<file path="src/rtl/trinity_yield_pkg.sv">
// rtl/trinity_yield_pkg.sv - shared widths, event record and state encoding for the yield share tracker
package trinity_yield_pkg;

  localparam int YIELD_W_DEF = 32;
  localparam int TOTAL_W_DEF = 48;
  localparam logic [15:0] CNT16_MAX = 16'hFFFF;

  typedef enum logic {PRIME, RUN} trk_state_e;

  typedef struct packed {
    logic [YIELD_W_DEF-1:0] delta;
    logic [31:0]            stamp;
  } yield_evt_t;

endpackage

</file>
<file path="src/rtl/yield_evt_fifo.sv">
// rtl/yield_evt_fifo.sv - synchronous event FIFO; a push into a full FIFO succeeds only alongside a pop
import trinity_yield_pkg::*;

module yield_evt_fifo #(
  parameter int DEPTH = 8,
  parameter int EW    = $bits(yield_evt_t),
  localparam int AW   = $clog2(DEPTH)
) (
  input  logic          clk,
  input  logic          rst,
  input  logic          push,
  input  logic          pop,
  input  logic [EW-1:0] din,
  output logic [EW-1:0] dout,
  output logic          full,
  output logic          empty,
  output logic [AW:0]   level
);

  logic [EW-1:0] mem_q [DEPTH];
  logic [AW-1:0] wr_q, rd_q;
  logic [AW:0]   cnt_q;
  logic          push_ok, pop_ok;

  assign full    = (cnt_q == (AW+1)'(DEPTH));
  assign empty   = (cnt_q == '0);
  assign level   = cnt_q;
  assign pop_ok  = pop & ~empty;
  assign push_ok = push & (~full | pop_ok);
  // Head reads as zero when empty so stale storage never leaks after a flush.
  assign dout    = empty ? '0 : mem_q[rd_q];

  always_ff @(posedge clk) begin
    if (push_ok) mem_q[wr_q] <= din;
  end

  always_ff @(posedge clk) begin
    if (rst) begin
      wr_q  <= '0;
      rd_q  <= '0;
      cnt_q <= '0;
    end else begin
      if (push_ok) wr_q <= wr_q + AW'(1);
      if (pop_ok)  rd_q <= rd_q + AW'(1);
      cnt_q <= cnt_q + (AW+1)'(push_ok) - (AW+1)'(pop_ok);
    end
  end

endmodule

</file>
<file path="src/rtl/yield_share_tracker.sv">
// rtl/yield_share_tracker.sv - turns cumulative mining yield into share events, total and window rate
// Optional regression detection is enabled by defining YIELD_MONOTONIC_CHECK_EN.
import trinity_yield_pkg::*;

module yield_share_tracker #(
  parameter int YIELD_W       = YIELD_W_DEF,
  parameter int TOTAL_W       = TOTAL_W_DEF,
  parameter int WINDOW_CYCLES = 1024,
  parameter int FIFO_DEPTH    = 8,
  localparam int LW           = $clog2(FIFO_DEPTH) + 1,
  localparam int WW           = $clog2(WINDOW_CYCLES)
) (
  input  logic               clk,
  input  logic               rst,
  input  logic [YIELD_W-1:0] mining_yield,
  input  logic               sample_en,
  output logic               evt_valid,
  input  logic               evt_ready,
  output logic [YIELD_W-1:0] evt_delta,
  output logic [31:0]        evt_stamp,
  output logic [TOTAL_W-1:0] total_yield,
  output logic [YIELD_W-1:0] window_rate,
  output logic [15:0]        overflow_cnt,
  output logic [LW-1:0]      fifo_level,
  output logic               regress_flag
);

  trk_state_e         state_q;
  logic [31:0]        cyc_q, stamp_q;
  logic [WW-1:0]      win_q;
  logic [YIELD_W-1:0] last_q, cur_q, acc_q, rate_q;
  logic [TOTAL_W-1:0] total_q;
  logic [15:0]        ovf_q;
  logic               pend_q, regress_q;

  logic [YIELD_W-1:0] delta, acc_d;
  logic [YIELD_W:0]   acc_sum;
  logic               regress, accept, pop, full, empty, drop, win_wrap;
  yield_evt_t         evt_in, evt_out;

  assign delta = cur_q - last_q;
`ifdef YIELD_MONOTONIC_CHECK_EN
  assign regress = pend_q & delta[YIELD_W-1];
`else
  assign regress = 1'b0;
`endif
  assign accept   = pend_q & (delta != '0) & ~regress;
  assign pop      = evt_valid & evt_ready;
  assign drop     = accept & full & ~pop;
  assign win_wrap = (win_q == WW'(WINDOW_CYCLES - 1));

  // Saturating window sum, including any delta landing on the wrap edge itself.
  assign acc_sum = {1'b0, acc_q} + {1'b0, (accept ? delta : '0)};
  assign acc_d   = acc_sum[YIELD_W] ? '1 : acc_sum[YIELD_W-1:0];

  assign evt_in.delta = delta;
  assign evt_in.stamp = stamp_q;

  yield_evt_fifo #(.DEPTH(FIFO_DEPTH)) u_fifo (
    .clk   (clk),
    .rst   (rst),
    .push  (accept),
    .pop   (pop),
    .din   (evt_in),
    .dout  (evt_out),
    .full  (full),
    .empty (empty),
    .level (fifo_level)
  );

  always_ff @(posedge clk) begin
    if (rst) begin
      state_q   <= PRIME;
      cyc_q     <= '0;
      win_q     <= '0;
      last_q    <= '0;
      cur_q     <= '0;
      stamp_q   <= '0;
      pend_q    <= 1'b0;
      total_q   <= '0;
      acc_q     <= '0;
      rate_q    <= '0;
      ovf_q     <= '0;
      regress_q <= 1'b0;
    end else begin
      cyc_q  <= cyc_q + 32'd1;
      win_q  <= win_wrap ? '0 : win_q + WW'(1);
      pend_q <= 1'b0;
      case (state_q)
        PRIME: if (sample_en) begin
          last_q  <= mining_yield;
          state_q <= RUN;
        end
        RUN: begin
          if (pend_q) last_q <= cur_q;
          if (sample_en) begin
            cur_q   <= mining_yield;
            stamp_q <= cyc_q;
            pend_q  <= 1'b1;
          end
        end
        default: state_q <= PRIME;
      endcase
      if (accept) total_q <= total_q + TOTAL_W'(delta);
      if (win_wrap) begin
        rate_q <= acc_d;
        acc_q  <= '0;
      end else begin
        acc_q  <= acc_d;
      end
      if (drop && ovf_q != CNT16_MAX) ovf_q <= ovf_q + 16'd1;
      if (regress) regress_q <= 1'b1;
    end
  end

  assign evt_valid    = ~empty;
  assign evt_delta    = evt_out.delta;
  assign evt_stamp    = evt_out.stamp;
  assign total_yield  = total_q;
  assign window_rate  = rate_q;
  assign overflow_cnt = ovf_q;
  assign regress_flag = regress_q;

endmodule

</file>
<file path="config.mk">
export PLATFORM = asap7
export DESIGN_NAME = yield_share_tracker
export DESIGN_NICKNAME = d
export VERILOG_FILES = /design/src/rtl/trinity_yield_pkg.sv /design/src/rtl/yield_evt_fifo.sv /design/src/rtl/yield_share_tracker.sv
export SDC_FILE = /design/constraint.sdc
export NUM_CORES = 1
export LEC_CHECK = 0
export ABC_AREA = 1
export ABC_CLOCK_PERIOD_IN_PS = 680
export BUFFER_PORTS_ARGS = -buffer_cell BUFx2_ASAP7_75t_R
export CORE_UTILIZATION = 35
export CORNER = BC
export CTS_CLUSTER_DIAMETER = 10
export CTS_CLUSTER_SIZE = 24
export DETAILED_ROUTE_END_ITERATION = 8
export PLACE_DENSITY_LB_ADDON = 0.05
export SYNTH_ARGS = -nofsm -noshare
export SYNTH_HDL_FRONTEND = slang
export SYNTH_SLANG_ARGS = --single-unit
</file>
<file path="constraint.sdc">
# times in ps, capacitances in fF
create_clock -name clk -period 680 [get_ports clk]
set_clock_uncertainty 20 [all_clocks]
set_input_delay 68 -clock clk [delete_from_list [all_inputs] [get_ports clk]]
set_output_delay 68 -clock clk [all_outputs]
set_load 1 [all_outputs]
</file>
<file path="asap7_excerpts/config.mk">
# From asap7/config.mk (excerpt)
# A value set with ?= is a default, which the design's own settings replace.
export DONT_USE_CELLS          = *x1p*_ASAP7* *xp*_ASAP7*
export DONT_USE_CELLS          += SDF* ICG*
export IO_PLACER_H             ?= M4
export IO_PLACER_V             ?= M5
export PLACE_DENSITY ?= 0.60
export MIN_ROUTING_LAYER       ?= M2
export MIN_CLK_ROUTING_LAYER   ?= M4
export MAX_ROUTING_LAYER       ?= M7
</file>
<file path="asap7_excerpts/tech.lef">
# From asap7/lef/asap7_tech_1x_201209.lef (excerpt)
LAYER M2
  TYPE ROUTING ;
  DIRECTION HORIZONTAL ;
  WIDTH 0.018 ;
  PITCH 0.045 0.036 ;
END M2
LAYER M3
  TYPE ROUTING ;
  DIRECTION VERTICAL ;
  PITCH 0.036 ;
  WIDTH 0.018 ;
END M3
LAYER M4
  TYPE ROUTING ;
  DIRECTION HORIZONTAL ;
  PITCH 0.048 ;
  WIDTH 0.024 ;
END M4
LAYER M5
  TYPE ROUTING ;
  DIRECTION VERTICAL ;
  PITCH 0.048 ;
  WIDTH 0.024 ;
END M5
LAYER M6
  TYPE ROUTING ;
  DIRECTION HORIZONTAL ;
  PITCH 0.064 ;
  WIDTH 0.032 ;
END M6
LAYER M7
  TYPE ROUTING ;
  DIRECTION VERTICAL ;
  PITCH 0.064 ;
  WIDTH 0.032 ;
  TYPE ROUTING ;
  DIRECTION VERTICAL ;
END M7
# From asap7/lef/asap7sc7p5t_28_R_1x_220121a.lef (excerpt)
SITE asap7sc7p5t
  CLASS CORE ;
  SIZE 0.054 BY 0.270 ;
END asap7sc7p5t
</file>
<file path="asap7_excerpts/setRC.tcl">
# From asap7/setRC.tcl (excerpt)
# Resistance in kohm and capacitance in fF, per um of wire. Final timing uses extracted values instead.
set_layer_rc -layer M2 -resistance 4.62311E-02 -capacitance 1.84542E-01
set_layer_rc -layer M3 -resistance 3.63251E-02 -capacitance 1.53955E-01
set_layer_rc -layer M4 -resistance 2.03083E-02 -capacitance 1.89434E-01
set_layer_rc -layer M5 -resistance 1.93005E-02 -capacitance 1.71593E-01
set_layer_rc -layer M6 -resistance 1.18619E-02 -capacitance 1.76146E-01
set_layer_rc -layer M7 -resistance 1.25311E-02 -capacitance 1.47030E-01
set_wire_rc -signal -resistance 3.23151E-02 -capacitance 1.73323E-01
set_wire_rc -clock -resistance 5.13971E-02 -capacitance 1.44549E-01
</file>
<file path="asap7_excerpts/cells.lib">
/* An excerpt, not the whole library; the values are those that the flow read. Cells: for some kinds
   of gate, the type with the most total area after synthesis (run 1). It also covers part of the
   worst setup path after synthesis (run 1). Delay tables are given for some arcs of that path, cut
   to the rows and columns near its slews and loads. Units and nominal conditions, the same in each
   file, are given once. Other cells, attributes and tables are omitted. */
/* asap7/lib/NLDM/asap7sc7p5t_AO_RVT_FF_nldm_211120.lib.gz */
library (asap7sc7p5t_AO_RVT_FF_nldm_211120) {
  delay_model : table_lookup;
  capacitive_load_unit (1,ff);
  leakage_power_unit : "1pW";
  time_unit : "1ps";
  voltage_unit : "1V";
  nom_temperature : 0;
  nom_voltage : 0.77;
  operating_conditions (PVT_0P77V_0C) {
    process : 1;
    temperature : 0;
    voltage : 0.77;
  }
  cell (AO21x1_ASAP7_75t_R) {
    area : 0.08748;
    leakage_power () {
      value : 82.0151;
    }
    pin (Y) {
      direction : output;
      function : "(A1 * A2) + (B)";
      max_capacitance : 46.08;
    }
    pin (A1) {
      direction : input;
      capacitance : 0.620008;
    }
    pin (A2) {
      direction : input;
      capacitance : 0.634173;
    }
    pin (B) {
      direction : input;
      capacitance : 0.634463;
    }
  }
}
/* asap7/lib/NLDM/asap7sc7p5t_INVBUF_RVT_FF_nldm_220122.lib.gz */
library (asap7sc7p5t_INVBUF_RVT_FF_nldm_211120) {
  lu_table_template (delay_template_7x7_x1) {
    variable_1 : input_net_transition;
    variable_2 : total_output_net_capacitance;
  }
  cell (BUFx6f_ASAP7_75t_R) {
    area : 0.1458;
    pin (Y) {
      direction : output;
      function : "A";
      max_capacitance : 184.32;
      timing () {
        related_pin : "A";
        timing_sense : positive_unate;
        timing_type : combinational;
        cell_fall (delay_template_7x7_x1) {
          index_1 ("10, 20");
          index_2 ("11.52, 23.04, 46.08");
          values ( \
            "17.745, 22.5971, 31.841", \
            "20.795, 25.6444, 34.9128" \
          );
        }
      }
    }
    pin (A) {
      direction : input;
      capacitance : 1.33316;
    }
  }
  cell (INVx1_ASAP7_75t_R) {
    area : 0.04374;
    pin (Y) {
      direction : output;
      function : "!A";
      max_capacitance : 46.08;
      timing () {
        related_pin : "A";
        timing_sense : negative_unate;
        timing_type : combinational;
        cell_rise (delay_template_7x7_x1) {
          index_1 ("10, 20, 40, 80");
          index_2 ("1.44, 2.88, 5.76");
          values ( \
            "8.77241, 12.5882, 20.1878", \
            "11.5546, 16.0743, 23.6779", \
            "15.3862, 21.4407, 30.6086", \
            "20.7902, 28.861, 41.2033" \
          );
        }
      }
    }
    pin (A) {
      direction : input;
      capacitance : 0.683716;
    }
  }
}
/* asap7/lib/NLDM/asap7sc7p5t_OA_RVT_FF_nldm_211120.lib.gz */
library (asap7sc7p5t_OA_RVT_FF_nldm_211120) {
  lu_table_template (delay_template_7x7_x1) {
    variable_1 : input_net_transition;
    variable_2 : total_output_net_capacitance;
  }
  cell (OAI21x1_ASAP7_75t_R) {
    area : 0.11664;
    pin (Y) {
      direction : output;
      function : "(!A1 * !A2) + (!B)";
      max_capacitance : 46.08;
      timing () {
        related_pin : "A2";
        timing_sense : negative_unate;
        timing_type : combinational;
        cell_rise (delay_template_7x7_x1) {
          index_1 ("5, 10");
          index_2 ("0.72, 1.44");
          values ( \
            "7.62249, 9.5004", \
            "8.79694, 10.7015" \
          );
        }
      }
    }
    pin (A1) {
      direction : input;
      capacitance : 1.23921;
    }
    pin (A2) {
      direction : input;
      capacitance : 1.07892;
    }
    pin (B) {
      direction : input;
      capacitance : 1.37889;
    }
  }
}
/* asap7/lib/NLDM/asap7sc7p5t_SIMPLE_RVT_FF_nldm_211120.lib.gz */
library (asap7sc7p5t_SIMPLE_RVT_FF_nldm_250407) {
  lu_table_template (delay_template_7x7) {
    variable_1 : input_net_transition;
    variable_2 : total_output_net_capacitance;
  }
  cell (NAND2x1_ASAP7_75t_R) {
    area : 0.08748;
    pin (Y) {
      direction : output;
      function : "(!A) + (!B)";
      max_capacitance : 46.08;
      timing () {
        related_pin : "A";
        timing_sense : negative_unate;
        timing_type : combinational;
        cell_rise (delay_template_7x7) {
          index_1 ("10, 20, 40");
          index_2 ("1.44, 2.88");
          values ( \
            "11.4082, 15.3268", \
            "14.6909, 18.764", \
            "19.5726, 24.8797" \
          );
        }
      }
    }
    pin (A) {
      direction : input;
      capacitance : 1.07898;
    }
    pin (B) {
      direction : input;
      capacitance : 1.08055;
    }
  }
  cell (NOR2x1_ASAP7_75t_R) {
    area : 0.08748;
    cell_leakage_power : 45.8729;
    leakage_power () {
      value : 45.8729;
    }
    pin (Y) {
      direction : output;
      function : "(!A * !B)";
      max_capacitance : 46.08;
    }
    pin (A) {
      direction : input;
      capacitance : 1.08944;
    }
    pin (B) {
      direction : input;
      capacitance : 1.10419;
    }
  }
  cell (NOR3x1_ASAP7_75t_R) {
    area : 0.16038;
    pin (Y) {
      direction : output;
      function : "(!A * !B * !C)";
      max_capacitance : 46.08;
      timing () {
        related_pin : "C";
        timing_sense : negative_unate;
        timing_type : combinational;
        cell_fall (delay_template_7x7) {
          index_1 ("10, 20, 40");
          index_2 ("0.72, 1.44");
          values ( \
            "10.9553, 12.8397", \
            "13.9144, 15.9371", \
            "18.2195, 20.7894" \
          );
        }
      }
    }
    pin (A) {
      direction : input;
      capacitance : 1.43523;
    }
    pin (B) {
      direction : input;
      capacitance : 1.39649;
    }
    pin (C) {
      direction : input;
      capacitance : 1.3572;
    }
  }
}
/* asap7/lib/NLDM/asap7sc7p5t_SEQ_RVT_FF_nldm_220123.lib */
library (asap7sc7p5t_SEQ_RVT_FF_nldm_220123) {
  lu_table_template (delay_template_7x7) {
    variable_1 : input_net_transition;
    variable_2 : total_output_net_capacitance;
  }
  cell (DFFHQNx1_ASAP7_75t_R) {
    area : 0.2916;
    leakage_power () {
      value : 150.698;
    }
    pin (QN) {
      direction : output;
      function : "IQN";
      max_capacitance : 46.08;
      timing () {
        related_pin : "CLK";
        timing_sense : non_unate;
        timing_type : rising_edge;
        cell_fall (delay_template_7x7) {
          index_1 ("5, 10, 20");
          index_2 ("0.72, 1.44, 2.88, 5.76");
          values ( \
            "32.221, 35.789, 41.5655, 50.4255", \
            "33.746, 37.3171, 43.095, 51.954", \
            "36.461, 40.0331, 45.8049, 54.6668" \
          );
        }
      }
    }
    pin (CLK) {
      direction : input;
      capacitance : 0.52201;
    }
    pin (D) {
      direction : input;
      capacitance : 0.62135;
    }
    ff (IQN,IQNN) {
      clocked_on : "CLK";
      next_state : "!D";
    }
  }
}
</file>
Word-level counts from Yosys, hierarchy flattened
Memory sizes are Yosys's and may differ from the RTL's. A register that Yosys moved wholly into a read port is not among the register bits.
Cells that the tools add are included.

cells by class
  $add $sub $neg = 10
  eq/ne operators = 5
  mux-type cells = 12
  bitwise gates (word level) = 11
  reduce and logical (&&, ||, !) cells = 7

operator list
  cell                   count
  $mux 32                4
  $mux 64                1
  $pmux 32 s2            1
  $add 48x32->48         1
  $add 32x32->33         1
  $add 32x1->32 const B  1
  $reduce_bool 32->1     1
  $sub 32x32->32         1
  $add 16x1->16 const B  1
  $ne 16x16->1 const B   1
  $add 10x1->10 const B  1
  $eq 10x10->1 const B   1
  $add 3x1->3 const B    2
  $and 1x1->1            6
  $mux 3                 2
  $add 4x1->4            1
  $eq 4x4->1 const B     1
  $logic_not 4->1        1
  $mux 1                 4
  $not 1->1              4
  $reduce_and 2->1       2
  $reduce_or 2->1        2
  $sub 4x1->4            1
  $ne 2x1->1 const B     1
  3 further kinds        3

word-level totals
  register bits after elaboration = 278
  RAM bits = 512
  input bits = 36
  output and inout bits = 166
  logic and storage cells = 60
  memories kept = 1

memories
  memory        words  width  read ports  clocked after memory_dff  write ports  RTL line              text
  u_fifo.mem_q  8      64     1           1                         1            yield_evt_fifo.sv:20  logic [EW-1:0] mem_q [DEPTH];

Longest topological paths before layout
Gate-level depths: netlist (run 1).

  depth in word-level cells = 8
  gate-level depth with buffers = 34
  mapped depth without buffers = 30

Cells and area by module
From an unflattened synthesis (run 1), not the netlist that was laid out.

unflattened totals
  cells, all modules = 5294
  area total of the unflattened synthesis = 652.674 µm²

by module, submodules not included
  module               times used  cells each  area each (µm²)  seq. area each (µm²)
  yield_evt_fifo       1           2547        341.784          153.090
  yield_share_tracker  1           2747        310.889          78.149

Worst setup path before layout (run 1)
Ideal clock, no wire load.

  path type = flip-flop to flip-flop
  start point = register last_q[0]
  end point = register rate_q[3] (netlist: window_rate[3])
  library setup time = 11.2 ps
  data arrival time = 593.9 ps
  slack = 54.9 ps
  cell stages (with the launch flop) = 33
  path buffers = 6
  cell sequence = DFFHQNx1 INVx1 NAND2x1 INVx1 FAx1 INVx1 NOR3x1 OAI21x1 INVx1 NAND2x1 NAND2x1 XOR2x2 AND4x1 NAND3x1 INVx1 AOI21x1 BUFx6f BUFx3 BUFx2 BUFx2 AND2x2 FAx1 INVx1 NAND3x1 OAI21x1 NAND2x1 AOI21x1 NOR2x2 OAI21x1 BUFx6f BUFx12f OAI21x1 OAI21x1

on the way
  word-level cells in the longest chain between the ends = 6

RTL lines
  what                      RTL line                    text
  start: declaration        yield_share_tracker.sv:31   logic [YIELD_W-1:0] last_q, cur_q, acc_q, rate_q;
  start signal: assignment  yield_share_tracker.sv:91   last_q <= mining_yield;
  start signal: assignment  yield_share_tracker.sv:95   if (pend_q) last_q <= cur_q;
  $sub 32x32->32 *          yield_share_tracker.sv:41   assign delta = cur_q - last_q;
  $reduce_bool 32->1        yield_share_tracker.sv:47   assign accept = pend_q & (delta != '0) & ~regress;
  $and 1x1->1               yield_share_tracker.sv:47
  $mux 32 *                 yield_share_tracker.sv:53   assign acc_sum = {1'b0, acc_q} + {1'b0, (accept ? delta : '0)};
  $add 32x32->33 *          yield_share_tracker.sv:53
  $mux 32 *                 yield_share_tracker.sv:54   assign acc_d = acc_sum[YIELD_W] ? '1 : acc_sum[YIELD_W-1:0];
  end signal: assignment    yield_share_tracker.sv:82   rate_q <= '0;
  end signal: assignment    yield_share_tracker.sv:106  rate_q <= acc_d;
  end: declaration          yield_share_tracker.sv:31

Mark *: on every way between the ends. The rest lies on a longest branch, timed or not.
A chain may end at the register's enable or synchronous reset.

Worst setup path in the final report (run 1)
  start point = register cur_q[0]
  end point = register rate_q[17] (netlist: window_rate[17])

on the way
  word-level cells in the longest chain between the ends = 6

RTL lines
  what                      RTL line                   text
  start: declaration        yield_share_tracker.sv:31
  start signal: assignment  yield_share_tracker.sv:97  cur_q <= mining_yield;
  $sub 32x32->32 *          yield_share_tracker.sv:41
  $reduce_bool 32->1        yield_share_tracker.sv:47
  $and 1x1->1               yield_share_tracker.sv:47
  $mux 32 *                 yield_share_tracker.sv:53
  $add 32x32->33 *          yield_share_tracker.sv:53
  $mux 32 *                 yield_share_tracker.sv:54

Marked as above.

Cells and area after synthesis (run 1), for the excerpt's cell types
cells by type
  cell                           count  total area (µm²)
  DFFHQNx1                       793    231.239
  AO21x1                         1270   111.100
  NOR2x1                         787    68.847
  NAND2x1                        363    31.755
  OAI21x1                        183    21.345
  INVx1                          463    20.252
  NOR3x1                         13     2.085
  BUFx6f                         10     1.458
  types not in the excerpt (31)  1304   141.630
  all cells                      5186   629.710

Worst setup path after synthesis (run 1), arc by arc
Ideal clock, no wire load.

start of the path
  path type = flip-flop to flip-flop
  clock arrival at the launching flip-flop = 0.0 ps

arc by arc
  cell              arc        transitions   input slew (ps)  fanout  load capacitance (fF)  cell delay (ps)  output arrival (ps)
  DFFHQNx1          CLK -> QN  rise -> fall  0.0              2       1.77                   35.6             35.6
  INVx1             A -> Y     fall -> rise  19.0             2       1.62                   11.8             47.4
  NAND2x1           B -> Y     rise -> fall  14.6             2       2.06                   10.4             57.8
  INVx1             A -> Y     fall -> rise  15.2             2       3.69                   16.5             74.3
  FAx1              CI -> CON  rise -> fall  24.8             2       1.73                   20.9             95.3
  INVx1             A -> Y     fall -> rise  28.9             3       3.44                   20.1             115.3
  NOR3x1            C -> Y     rise -> fall  26.6             1       1.22                   16.9             132.2
  OAI21x1           A1 -> Y    fall -> rise  18.3             4       3.78                   19.7             151.9
  INVx1             A -> Y     rise -> fall  29.0             1       1.08                   9.9              161.8
  NAND2x1           B -> Y     fall -> rise  12.0             2       2.17                   12.6             174.4
  NAND2x1           B -> Y     rise -> fall  18.3             2       1.91                   10.9             185.2
  XOR2x2            A -> Y     fall -> rise  14.3             4       4.14                   30.7             215.9
  [... 9 more ...]  -          -             -                -       -                      -                -
  FAx1              B -> CON   fall -> rise  9.7              3       2.82                   27.3             434.4
  INVx1             A -> Y     rise -> fall  48.3             1       1.28                   12.9             447.3
  NAND3x1           C -> Y     fall -> rise  16.4             2       2.18                   18.8             466.1
  OAI21x1           A2 -> Y    rise -> fall  24.1             3       3.32                   14.9             481.0
  NAND2x1           A -> Y     fall -> rise  21.2             3       2.85                   19.0             500.0
  AOI21x1           A2 -> Y    rise -> fall  24.3             2       3.31                   14.8             514.8
  NOR2x2            B -> Y     fall -> rise  22.8             2       2.00                   10.7             525.5
  OAI21x1           A2 -> Y    rise -> fall  13.8             3       2.60                   11.6             537.2
  BUFx6f            A -> Y     fall -> fall  17.7             10      13.69                  21.0             558.2
  BUFx12f           A -> Y     fall -> fall  15.2             10      10.79                  17.0             575.1
  OAI21x1           A2 -> Y    fall -> rise  9.2              1       1.38                   10.3             585.5
  OAI21x1           B -> Y     rise -> fall  14.6             1       0.62                   8.4              593.9

at the end point
  data arrival time = 593.9 ps
  required time = 648.8 ps
  slack = 54.9 ps

==> results of run 1 <==
worst min path at each step:
stage | startpoint | endpoint | slack (ps) | cells past startpoint
2_1_floorplan | window_rate[0]$_SDFFE_PP0P_ | window_rate[0]$_SDFFE_PP0P_ | 14 | 1
3_3_place_gp | window_rate[8]$_SDFFE_PP0P_ | window_rate[8]$_SDFFE_PP0P_ | 15 | 1
3_5_place_dp | window_rate[14]$_SDFFE_PP0P_ | window_rate[14]$_SDFFE_PP0P_ | 15 | 1
5_1_grt | mining_yield[20] | cur_q[20]$_SDFFE_PP0P_ | 4 | 4
6_report | mining_yield[6] | cur_q[6]$_SDFFE_PP0P_ | 12 | 4
4_1_cts | mining_yield[6] | cur_q[6]$_SDFFE_PP0P_ | 0.6 | 4
cell type report:
cell class,instances,area [um2]
inverter,472,20.9
clock buffer,61,17.6
fill,9064,1110
multi-input combinational,3587,353
tie,1,0.0437
tap,391,11.4
sequential,793,231
clock inverter,30,6.72
timing repair buffer,371,30.5
stage by stage:
stage	hold WS, ps	worst slack (ps)	total power (uW)	cell area [um2]
2_1_floorplan	14.0	54.9	3840	630
3_3_place_gp	15.2	62.2	4290	640
3_5_place_dp	15.2	59.7	4290	640
4_1_cts	0.571	55.1	5850	671
5_1_grt	4.43	16.2	6000	671
6_report	12.4	44.3	5800	671
registers in the layout, summed over array words and instances, names as in the netlist, named ones only:
| signal | count |
|---|---|
| state_q | 1 |
| u_fifo.level | 4 |
| last_q | 32 |
| u_fifo.wr_q | 3 |
| acc_q | 32 |
| cur_q | 32 |
| pend_q | 1 |
| total_yield | 48 |
| overflow_cnt | 16 |
| win_q | 10 |
| cyc_q | 32 |
| u_fifo.rd_q | 3 |
| stamp_q | 32 |
| window_rate | 32 |
| u_fifo.mem_q | 512 |
kinds of logic (layout without fill, tap and decap cells):
group           after synthesis  after routing  synth area share, %
compound gates             1993           1993                 30.8
other cells                   1              1              0.00695
flops                       793            793                 36.7
simple gates               1440           1440                 21.2
fa+ha+maj                     7              7                0.192
xor+xnor                    147            147                 3.76
buf+inv                     805            934                 7.37
metal layers:
metal / track usage (%) / vias to the layer above / share of wire (%)
M7: 0 / - / 0.030
M6: 0 / 2 / 0
M5: 1.28 / 2 / 1.7
M4: 1.59 / 214 / 4.6
M3: 20.7 / 1306 / 49
M2: 24.5 / 24600 / 45
M1: - / 17300 / -
cells in the mapped netlist, types with 80 or more instances:
cell	number
AND2x2	80
DFFHQNx1	793
XOR2x2	115
OA211x2	105
AND3x1	85
OAI21x1	183
NAND2x1	363
INVx1	463
BUFx2	310
OA21x2	152
AOI21x1	273
AO21x1	1270
NOR2x1	787
power by group through the flow:
stage                     combinational (uW)  clock, uW  sequential [uW]
final                                   2110       1580             2110
after global routing                    2220       1660             2120
after CTS                               2130       1610             2120
after detailed placement                2110          0             2180
after global placement                  2110          0             2180
after floorplan                         1700          0             2140
critical path: stages, from the launching register on:
cell,delay [ps]
DFFHQNx1,48
NAND2x1,20
INVx1,17
FAx1,26
INVx1,22
NOR3x1,14
OAI21x1,17
OAI21x1,20
XOR2x2,43
INVx1,20
AND4x1,27
NAND3x1,11
INVx1,10
AOI21x1,22
BUFx6f,32
NAND3x1,33
INVx1,17
NOR2x1,18
NAND2x2,13
NOR2x2,14
NAND2x1,12
AOI21x1,18
NOR2x2,12
OAI21x1,12
BUFx3,31
NOR2x1,26
AOI21x1,12
==> flow_metrics.env, run 1 <==
export IMPL_status="complete, no violations"
export IMPL_first_iter_violations=846
export IMPL_r2r_start="cur_q[0]$_SDFFE_PP0P_"
export IMPL_cp_required_ps=730
export IMPL_r2r_end="window_rate[17]$_SDFFE_PP0P_"
export IMPL_synth_cells=5186
export IMPL_n_antenna_cell=0
export IMPL_synth_cell_types=39
export IMPL_post_cts_setup_buffer_count=0
export IMPL_rows=156
export IMPL_worstHoldPathType="input pin to flip-flop"
export IMPL_yosysWarnings=1
export IMPL_wl_per_cell_um=2.93
export IMPL_clock_latency_ps=89
export IMPL_final_cell_mix="AO21x1, DFFHQNx1, NOR2x1"
export IMPL_cts_tree="built"
export IMPL_synth_area_top_cells="DFFHQNx1, AO21x1, NOR2x1, AOI21x1, NAND2x1"
export IMPL_start_util_pct=35.3
export IMPL_ys_ff_latch=793
export IMPL_clkPwrFrac_pct=27.2
export IMPL_overflow=0
export IMPL_fp_dieArea_mm2=0.00197
export IMPL_grt_max_degree=127
export IMPL_routed_via_density=7.60
export IMPL_tns_ps=0
export IMPL_antenna_left=0
export IMPL_finalHoldViolations=0
export IMPL_drive_gt1_share_pct=19.2
export IMPL_setup_viol=0
export IMPL_final_cells=5706
export IMPL_crit_path_start_kind="flip-flop"
export IMPL_h_tree_depth=2
export IMPL_grt_usage_pct=9.94
export IMPL_cp_max_fo=33
export IMPL_r2r_slack_ps=44
export IMPL_clockBufferDepth=3
export IMPL_cts_root_buffer="BUFx8"
export IMPL_syn_cell_area_um2=630
export IMPL_routed_wl_um=16700
export IMPL_drt_first_pass_iters=4
export IMPL_portBuffers=200
export IMPL_drc=0
export IMPL_fmax_ghz=1.57
export IMPL_crit_end="window_rate[17]$_SDFFE_PP0P_"
export IMPL_relSlewSlack_pct=7.28
export IMPL_cp_arrival_ps=686
export IMPL_die_height_um=44.4
export IMPL_grt_pass1_vias=38700
export IMPL_p_seq_share_pct=36.4
export IMPL_m3WireLength_um=8180
export IMPL_pin_count=202
export IMPL_ir_drop_mv=3.99
export IMPL_cts_resized_gates=0
export IMPL_final_util_pct=37.6
export IMPL_holdBufCountCts=96
export IMPL_rsz0062_at_grt="false"
export IMPL_path_class="flip-flop to flip-flop"
export IMPL_dpl_cell_count=5519
export IMPL_worst_pin_slew_ps=297
export IMPL_m4_length_um=768
export IMPL_cts_made_buffers=50
export IMPL_post_route_period_util_pct=93.5
export IMPL_grt_pass1_wl_um=24200
export IMPL_drt_m2_wl_um=7470
export IMPL_clock_sinks=793
export IMPL_switchingPower_uw=2070
export IMPL_startpoint="cur_q[0]$_SDFFE_PP0P_"
export IMPL_p_leak_uw=0.432
export IMPL_hpwl_um=11500
export IMPL_power_share_switching_pct=35.6
export IMPL_ys_flop_type="DFFHQNx1"
export IMPL_layout_commonest_cell="AO21x1"
export IMPL_max_cap_violations=0
export IMPL_synth_nets=5226
export IMPL_synth_seq_area_share_pct=36.7
export IMPL_rr_worst_depth=26
export IMPL_yosysTopAreaCellShare_pct=36.7
export IMPL_async_flop_share_pct=0
export IMPL_clk_pin_slew_ps=16
export IMPL_die_w_um=44.4
export IMPL_drv_slew=0
export IMPL_synth_top_cell_by_area="DFFHQNx1"
export IMPL_fin_nets=5316
export IMPL_area_delta_synth_final_pct=6.62
export IMPL_gp_congestion=0.583
export IMPL_avgSynthCellArea_um2=0.121
export IMPL_period_needed_ps=636
export IMPL_p_int_uw=3730
export IMPL_powerDensity_mw_per_mm2=8640
export IMPL_pwr_share_comb_pct=36.4
export IMPL_worstSetupEndpointType="flip-flop"
export IMPL_vias=43400
export IMPL_core_mm2=0.00179
(Power assumes the default switching activity.)
==> run 2: changes to the inputs <==
Settings changed: REMOVE_ABC_BUFFERS set to 1.
==> run 2 against run 1 <==
Combinational power is essentially flat. Global-route usage shrank 0.27 points. Clock-buffer cell count grew 3. Final cell count grew 0.46%. Routed wire length shrank 2.7%. Cell area grew 0.43%. Core utilization grew 0.16 points. Via count is essentially flat. Clock power grew 4%. Sequential share of layout area shrank 0.15 points. Sequential power is essentially flat. Worst setup slack lost 2.3 ps.
==> flow_metrics.env, run 2 (synthesized netlist as in run 1, its figures left out) <==
export IMPL_n_antenna_cell=0
export IMPL_post_route_period_util_pct=93.8
export IMPL_layout_commonest_cell="AO21x1"
export IMPL_r2r_start="cur_q[0]$_SDFFE_PP0P_"
export IMPL_setup_viol=0
export IMPL_die_height_um=44.4
export IMPL_gp_congestion=0.577
export IMPL_final_cells=5732
export IMPL_max_cap_violations=0
export IMPL_finalHoldViolations=0
export IMPL_drt_m2_wl_um=7170
export IMPL_worstSetupEndpointType="flip-flop"
export IMPL_post_cts_setup_buffer_count=0
export IMPL_status="complete, no violations"
export IMPL_routed_via_density=7.58
export IMPL_area_delta_synth_final_pct=7.09
export IMPL_overflow=0
export IMPL_antenna_left=0
export IMPL_p_leak_uw=0.436
export IMPL_routed_wl_um=16300
export IMPL_clockBufferDepth=3
export IMPL_crit_path_start_kind="flip-flop"
export IMPL_cp_max_fo=24
export IMPL_tns_ps=0
export IMPL_hpwl_um=11100
export IMPL_drt_first_pass_iters=4
export IMPL_fmax_ghz=1.57
export IMPL_cts_resized_gates=0
export IMPL_grt_pass1_vias=39500
export IMPL_top_register="u_fifo.mem_q"
export IMPL_drive_gt1_share_pct=19.6
export IMPL_r2r_slack_ps=42
export IMPL_h_tree_depth=2
export IMPL_grt_max_degree=102
export IMPL_cts_root_buffer="BUFx8"
export IMPL_wl_per_cell_um=2.84
export IMPL_cts_tree="built"
export IMPL_cts_made_buffers=52
export IMPL_holdBufCountCts=94
export IMPL_grt_usage_pct=9.67
export IMPL_die_w_um=44.4
export IMPL_min_from="mining_yield[8]"
export IMPL_worstHoldPathType="input pin to flip-flop"
export IMPL_clock_latency_ps=89
export IMPL_path_class="flip-flop to flip-flop"
export IMPL_rr_worst_depth=27
export IMPL_fp_dieArea_mm2=0.00197
export IMPL_first_iter_violations=748
export IMPL_grt_pass1_wl_um=23800
export IMPL_cp_arrival_ps=687
export IMPL_ir_drop_mv=3.63
export IMPL_setup_ws_ps=42.0
export IMPL_preCtsSetupSlack_ps=49.7
export IMPL_hold_path_depth=4
export IMPL_rsz0062_at_grt="false"
export IMPL_pin_count=202
export IMPL_relSlewSlack_pct=15.4
export IMPL_start_util_pct=35.3
export IMPL_drc=0
export IMPL_portBuffers=200
export IMPL_dpl_cell_count=5544
export IMPL_core_mm2=0.00179
export IMPL_period_needed_ps=638
export IMPL_worst_pin_slew_ps=271
export IMPL_clock_sinks=793
export IMPL_cp_required_ps=729
export IMPL_final_cell_mix="AO21x1, DFFHQNx1, NOR2x1"
export IMPL_startpoint="cur_q[0]$_SDFFE_PP0P_"
export IMPL_fin_nets=5341
export IMPL_largest_register_ffs=512
export IMPL_drv_slew=0
export IMPL_rows=156
export IMPL_m3WireLength_um=8070
export IMPL_powerDensity_mw_per_mm2=8690
export IMPL_clk_pin_slew_ps=16
export IMPL_vias=43400
export IMPL_m4_length_um=718
[run 2: cell count changes in the layout (fill, tap and decap cells not counted), moves of 2 or more]
cell | previous run | this run
BUFx6f | 28 | 32
CKINVDCx12 | 1 | 3
CKINVDCx6p67 | 0 | 2
BUFx2 | 301 | 296
BUFx3 | 45 | 68
BUFx16f | 45 | 49
INVx8 | 4 | 2
[run 2: report_power, final]
group	total (uW)	internal (uW)	switching [uW]	leakage [uW]
Clock	1640	861	781	0.0231
Sequential	2110	1990	123	0.113
Combinational	2110	962	1150	0.300
[run 2: layout make-up]
type | count | area (um2)
fill | 8933 | 1110
multi-input combinational | 3587 | 353
timing repair buffer | 394 | 32.0
sequential | 793 | 231
clock buffer | 64 | 19.2
inverter | 472 | 20.9
clock inverter | 30 | 6.44
tap | 391 | 11.4
tie | 1 | 0.0437
[run 2: layer usage]
layer / share of wire, % / up-vias / global-route usage [%]
M7: 0 / - / 0
M6: 0 / 0 / 0
M5: 1.8 / 0 / 1.29
M4: 4.4 / 225 / 1.60
M3: 50 / 1220 / 20.5
M2: 44 / 24700 / 23.4
M1: - / 17300 / -
[run 2: worst max-delay path, cell delays in order, from the launching register on]
cell and delay, ps:
DFFHQNx1 47, NAND2x1 20, INVx1 18, FAx1 26
INVx1 22, NOR2x1 12, OAI21x1 12, OAI21x1 22
AOI21x1 11, XOR2x2 41, INVx2 15, NAND2x1 14
NOR2x1 11, NAND2x1 11, NOR2x1 10, AOI21x1 39
BUFx3 43, AOI21x1 18, NOR2x2 15, INVx2 11
OAI21x1 19, NAND2x1 15, AOI21x1 20, NOR2x2 12
OAI21x1 37, BUFx6f 31, OAI21x1 12, OAI21x1 9
[run 2: worst paths after layout]
path | to
max | window_rate[10]$_SDFFE_PP0P_
min reg2reg | window_rate[3]$_SDFFE_PP0P_
max reg2reg | window_rate[10]$_SDFFE_PP0P_
min | cur_q[8]$_SDFFE_PP0P_
[run 2: stage by stage]
| step | power (uW) | instance area (um2) | util (%) | hold slack [ps] |
|---|---|---|---|---|
| finish | 5860 | 674 | 37.8 | 6.06 |
| global route | 6070 | 674 | 37.8 | 0.534 |
| CTS | 5920 | 674 | 37.8 | 0.0467 |
| detailed placement | 4280 | 642 | 35.9 | 15.1 |
| global placement | 4290 | 642 | 35.9 | 15.0 |
| floorplan | 3980 | 604 | - | 14.1 |
==> run 3: changes to the inputs <==
Settings changed: CTS_BUF_LIST set to BUFx2_ASAP7_75t_R.
==> run 3 against run 2 <==
First-iteration DRC count is 2.4% higher. Global-route usage hardly changed. Sequential cell count stayed put. Highest routed layer unchanged.
==> flow_metrics.env, run 3 (synthesized netlist as in run 1, its figures left out) <==
export IMPL_drive_gt1_share_pct=20.8
export IMPL_total_power_uw=5110
export IMPL_h_tree_depth=2
export IMPL_min_to="window_rate[8]$_SDFFE_PP0P_"
export IMPL_cts_made_buffers=52
export IMPL_gp_congestion=0.577
export IMPL_min_from="window_rate[8]$_SDFFE_PP0P_"
export IMPL_first_iter_violations=766
export IMPL_hold_path_depth=1
export IMPL_dpl_cell_count=5544
export IMPL_clock_sinks=793
export IMPL_grt_max_degree=102
export IMPL_largest_register_ffs=512
export IMPL_rr_worst_depth=27
export IMPL_fillerInstances=9010
export IMPL_grt_pass1_wl_um=23900
export IMPL_post_cts_setup_buffer_count=0
export IMPL_vias=43700
export IMPL_max_cap_violations=0
export IMPL_cpMaxStageDelayCell="DFFHQNx1"
export IMPL_hpwl_um=11100
export IMPL_pin_count=202
export IMPL_die_height_um=44.4
export IMPL_final_cells=5811
export IMPL_post_route_period_util_pct=94.2
export IMPL_status="complete, no violations"
export IMPL_r2r_slack_ps=40
export IMPL_drt_first_pass_iters=4
export IMPL_grt_usage_pct=9.71
export IMPL_finalHoldViolations=0
export IMPL_antenna_left=0
export IMPL_clk_pin_slew_ps=54
export IMPL_register_area_um2=231
export IMPL_overflow=0
export IMPL_worstSetupEndpointType="flip-flop"
export IMPL_setup_ws_ps=39.7
export IMPL_routed_via_density=7.52
export IMPL_slowest_delay_ps=55
export IMPL_r2r_end="window_rate[17]$_SDFFE_PP0P_"
export IMPL_area_delta_synth_final_pct=5.65
export IMPL_worstHoldPathType="flip-flop to flip-flop"
export IMPL_grt_pass1_vias=39900
export IMPL_drc=0
export IMPL_r2r_start="cur_q[0]$_SDFFE_PP0P_"
export IMPL_worst_pin_slew_ps=270
export IMPL_rsz0062_at_grt="false"
export IMPL_clockBufferDepth=3
export IMPL_tns_ps=0
export IMPL_setup_viol=0
export IMPL_layout_commonest_cell="AO21x1"
export IMPL_holdBufCountCts=172
export IMPL_crit_path_start_kind="flip-flop"
export IMPL_final_util_pct=37.3
export IMPL_cp_required_ps=750
export IMPL_cp_arrival_ps=710
export IMPL_preCtsSetupSlack_ps=49.7
export IMPL_multi_input_area_um2=353
export IMPL_p_leak_uw=0.423
export IMPL_ir_drop_mv=3.55
export IMPL_wl_per_cell_um=2.81
export IMPL_start_util_pct=35.3
export IMPL_fp_dieArea_mm2=0.00197
export IMPL_portBuffers=200
export IMPL_cts_tree="built"
export IMPL_cts_root_buffer="BUFx2"
export IMPL_n_antenna_cell=0
export IMPL_core_mm2=0.00179
export IMPL_fmax_ghz=1.56
export IMPL_crit_top_cell="AOI21x1"
export IMPL_cp_max_fo=18
export IMPL_clock_latency_ps=105
export IMPL_top_register="u_fifo.mem_q"
export IMPL_period_needed_ps=640
export IMPL_final_cell_mix="AO21x1, DFFHQNx1, NOR2x1"
export IMPL_cts_resized_gates=0
export IMPL_path_class="flip-flop to flip-flop"
export IMPL_relSlewSlack_pct=15.8
export IMPL_routed_wl_um=16300
export IMPL_die_w_um=44.4
export IMPL_powerDensity_mw_per_mm2=7690
export IMPL_fin_nets=5420
export IMPL_drv_slew=0
export IMPL_rows=156
## run 3: critical path: cells and delay by family, from the launching register on
kind                       cells  cell delay (ps)
AOI/OAI and AO/OA              9              186
buffers and inverters          6              140
and+or+nand+nor               10              138
DFF                            1               55
xor gates and xnor gates       1               42
adders and majority gates      1               26
## run 3: cell type report
class | instances | share of cell area (%)
multi-input combinational | 3587 | 53.1
sequential | 793 | 34.8
timing repair buffer | 473 | 5.68
inverter | 472 | 3.14
tap | 391 | 1.71
clock inverter | 38 | 1.01
clock buffer | 56 | 0.614
tie | 1 | 0.00657
## run 3: report_power, final
group	internal [uW]	total, uW	switching (uW)
clock	191	880	689
combinational	968	2120	1150
sequential	1990	2120	123
## run 3: per-layer routing
layer  track usage (%)  up-vias  wire length (um)
M1                   -    17500                 -
M2                23.4    24800              7160
M3                20.6     1261              8090
M4                1.59      225               747
M5                1.30        0               302
M6                   0        0                 0
M7                   0        -                 0
## run 3: how the worst max path moves through the flow
| stage | from | slack, ps | to | depth (start not counted) |
|---|---|---|---|---|
| after CTS | cur_q[0]$_SDFFE_PP0P_ | 42 | window_rate[17]$_SDFFE_PP0P_ | 27 |
| after detailed placement | cur_q[0]$_SDFFE_PP0P_ | 50 | acc_q[0]$_SDFF_PP0_ | 26 |
| final | cur_q[0]$_SDFFE_PP0P_ | 40 | window_rate[17]$_SDFFE_PP0P_ | 27 |
| after global routing | cur_q[0]$_SDFFE_PP0P_ | 7 | window_rate[17]$_SDFFE_PP0P_ | 28 |
| after global placement | last_q[0]$_SDFFE_PP0P_ | 52 | acc_q[6]$_SDFF_PP0_ | 27 |
| after floorplan | flip-flop | -1067 | evt_delta[0] | 5 |
## run 3: stage by stage
step | hold slack, ps | area (um2)
after global placement | 15.0 | 642
after global routing | 1.60 | 665
final | 16.5 | 665
after CTS | 0.159 | 665
after floorplan | 14.1 | 604
after detailed placement | 15.1 | 642
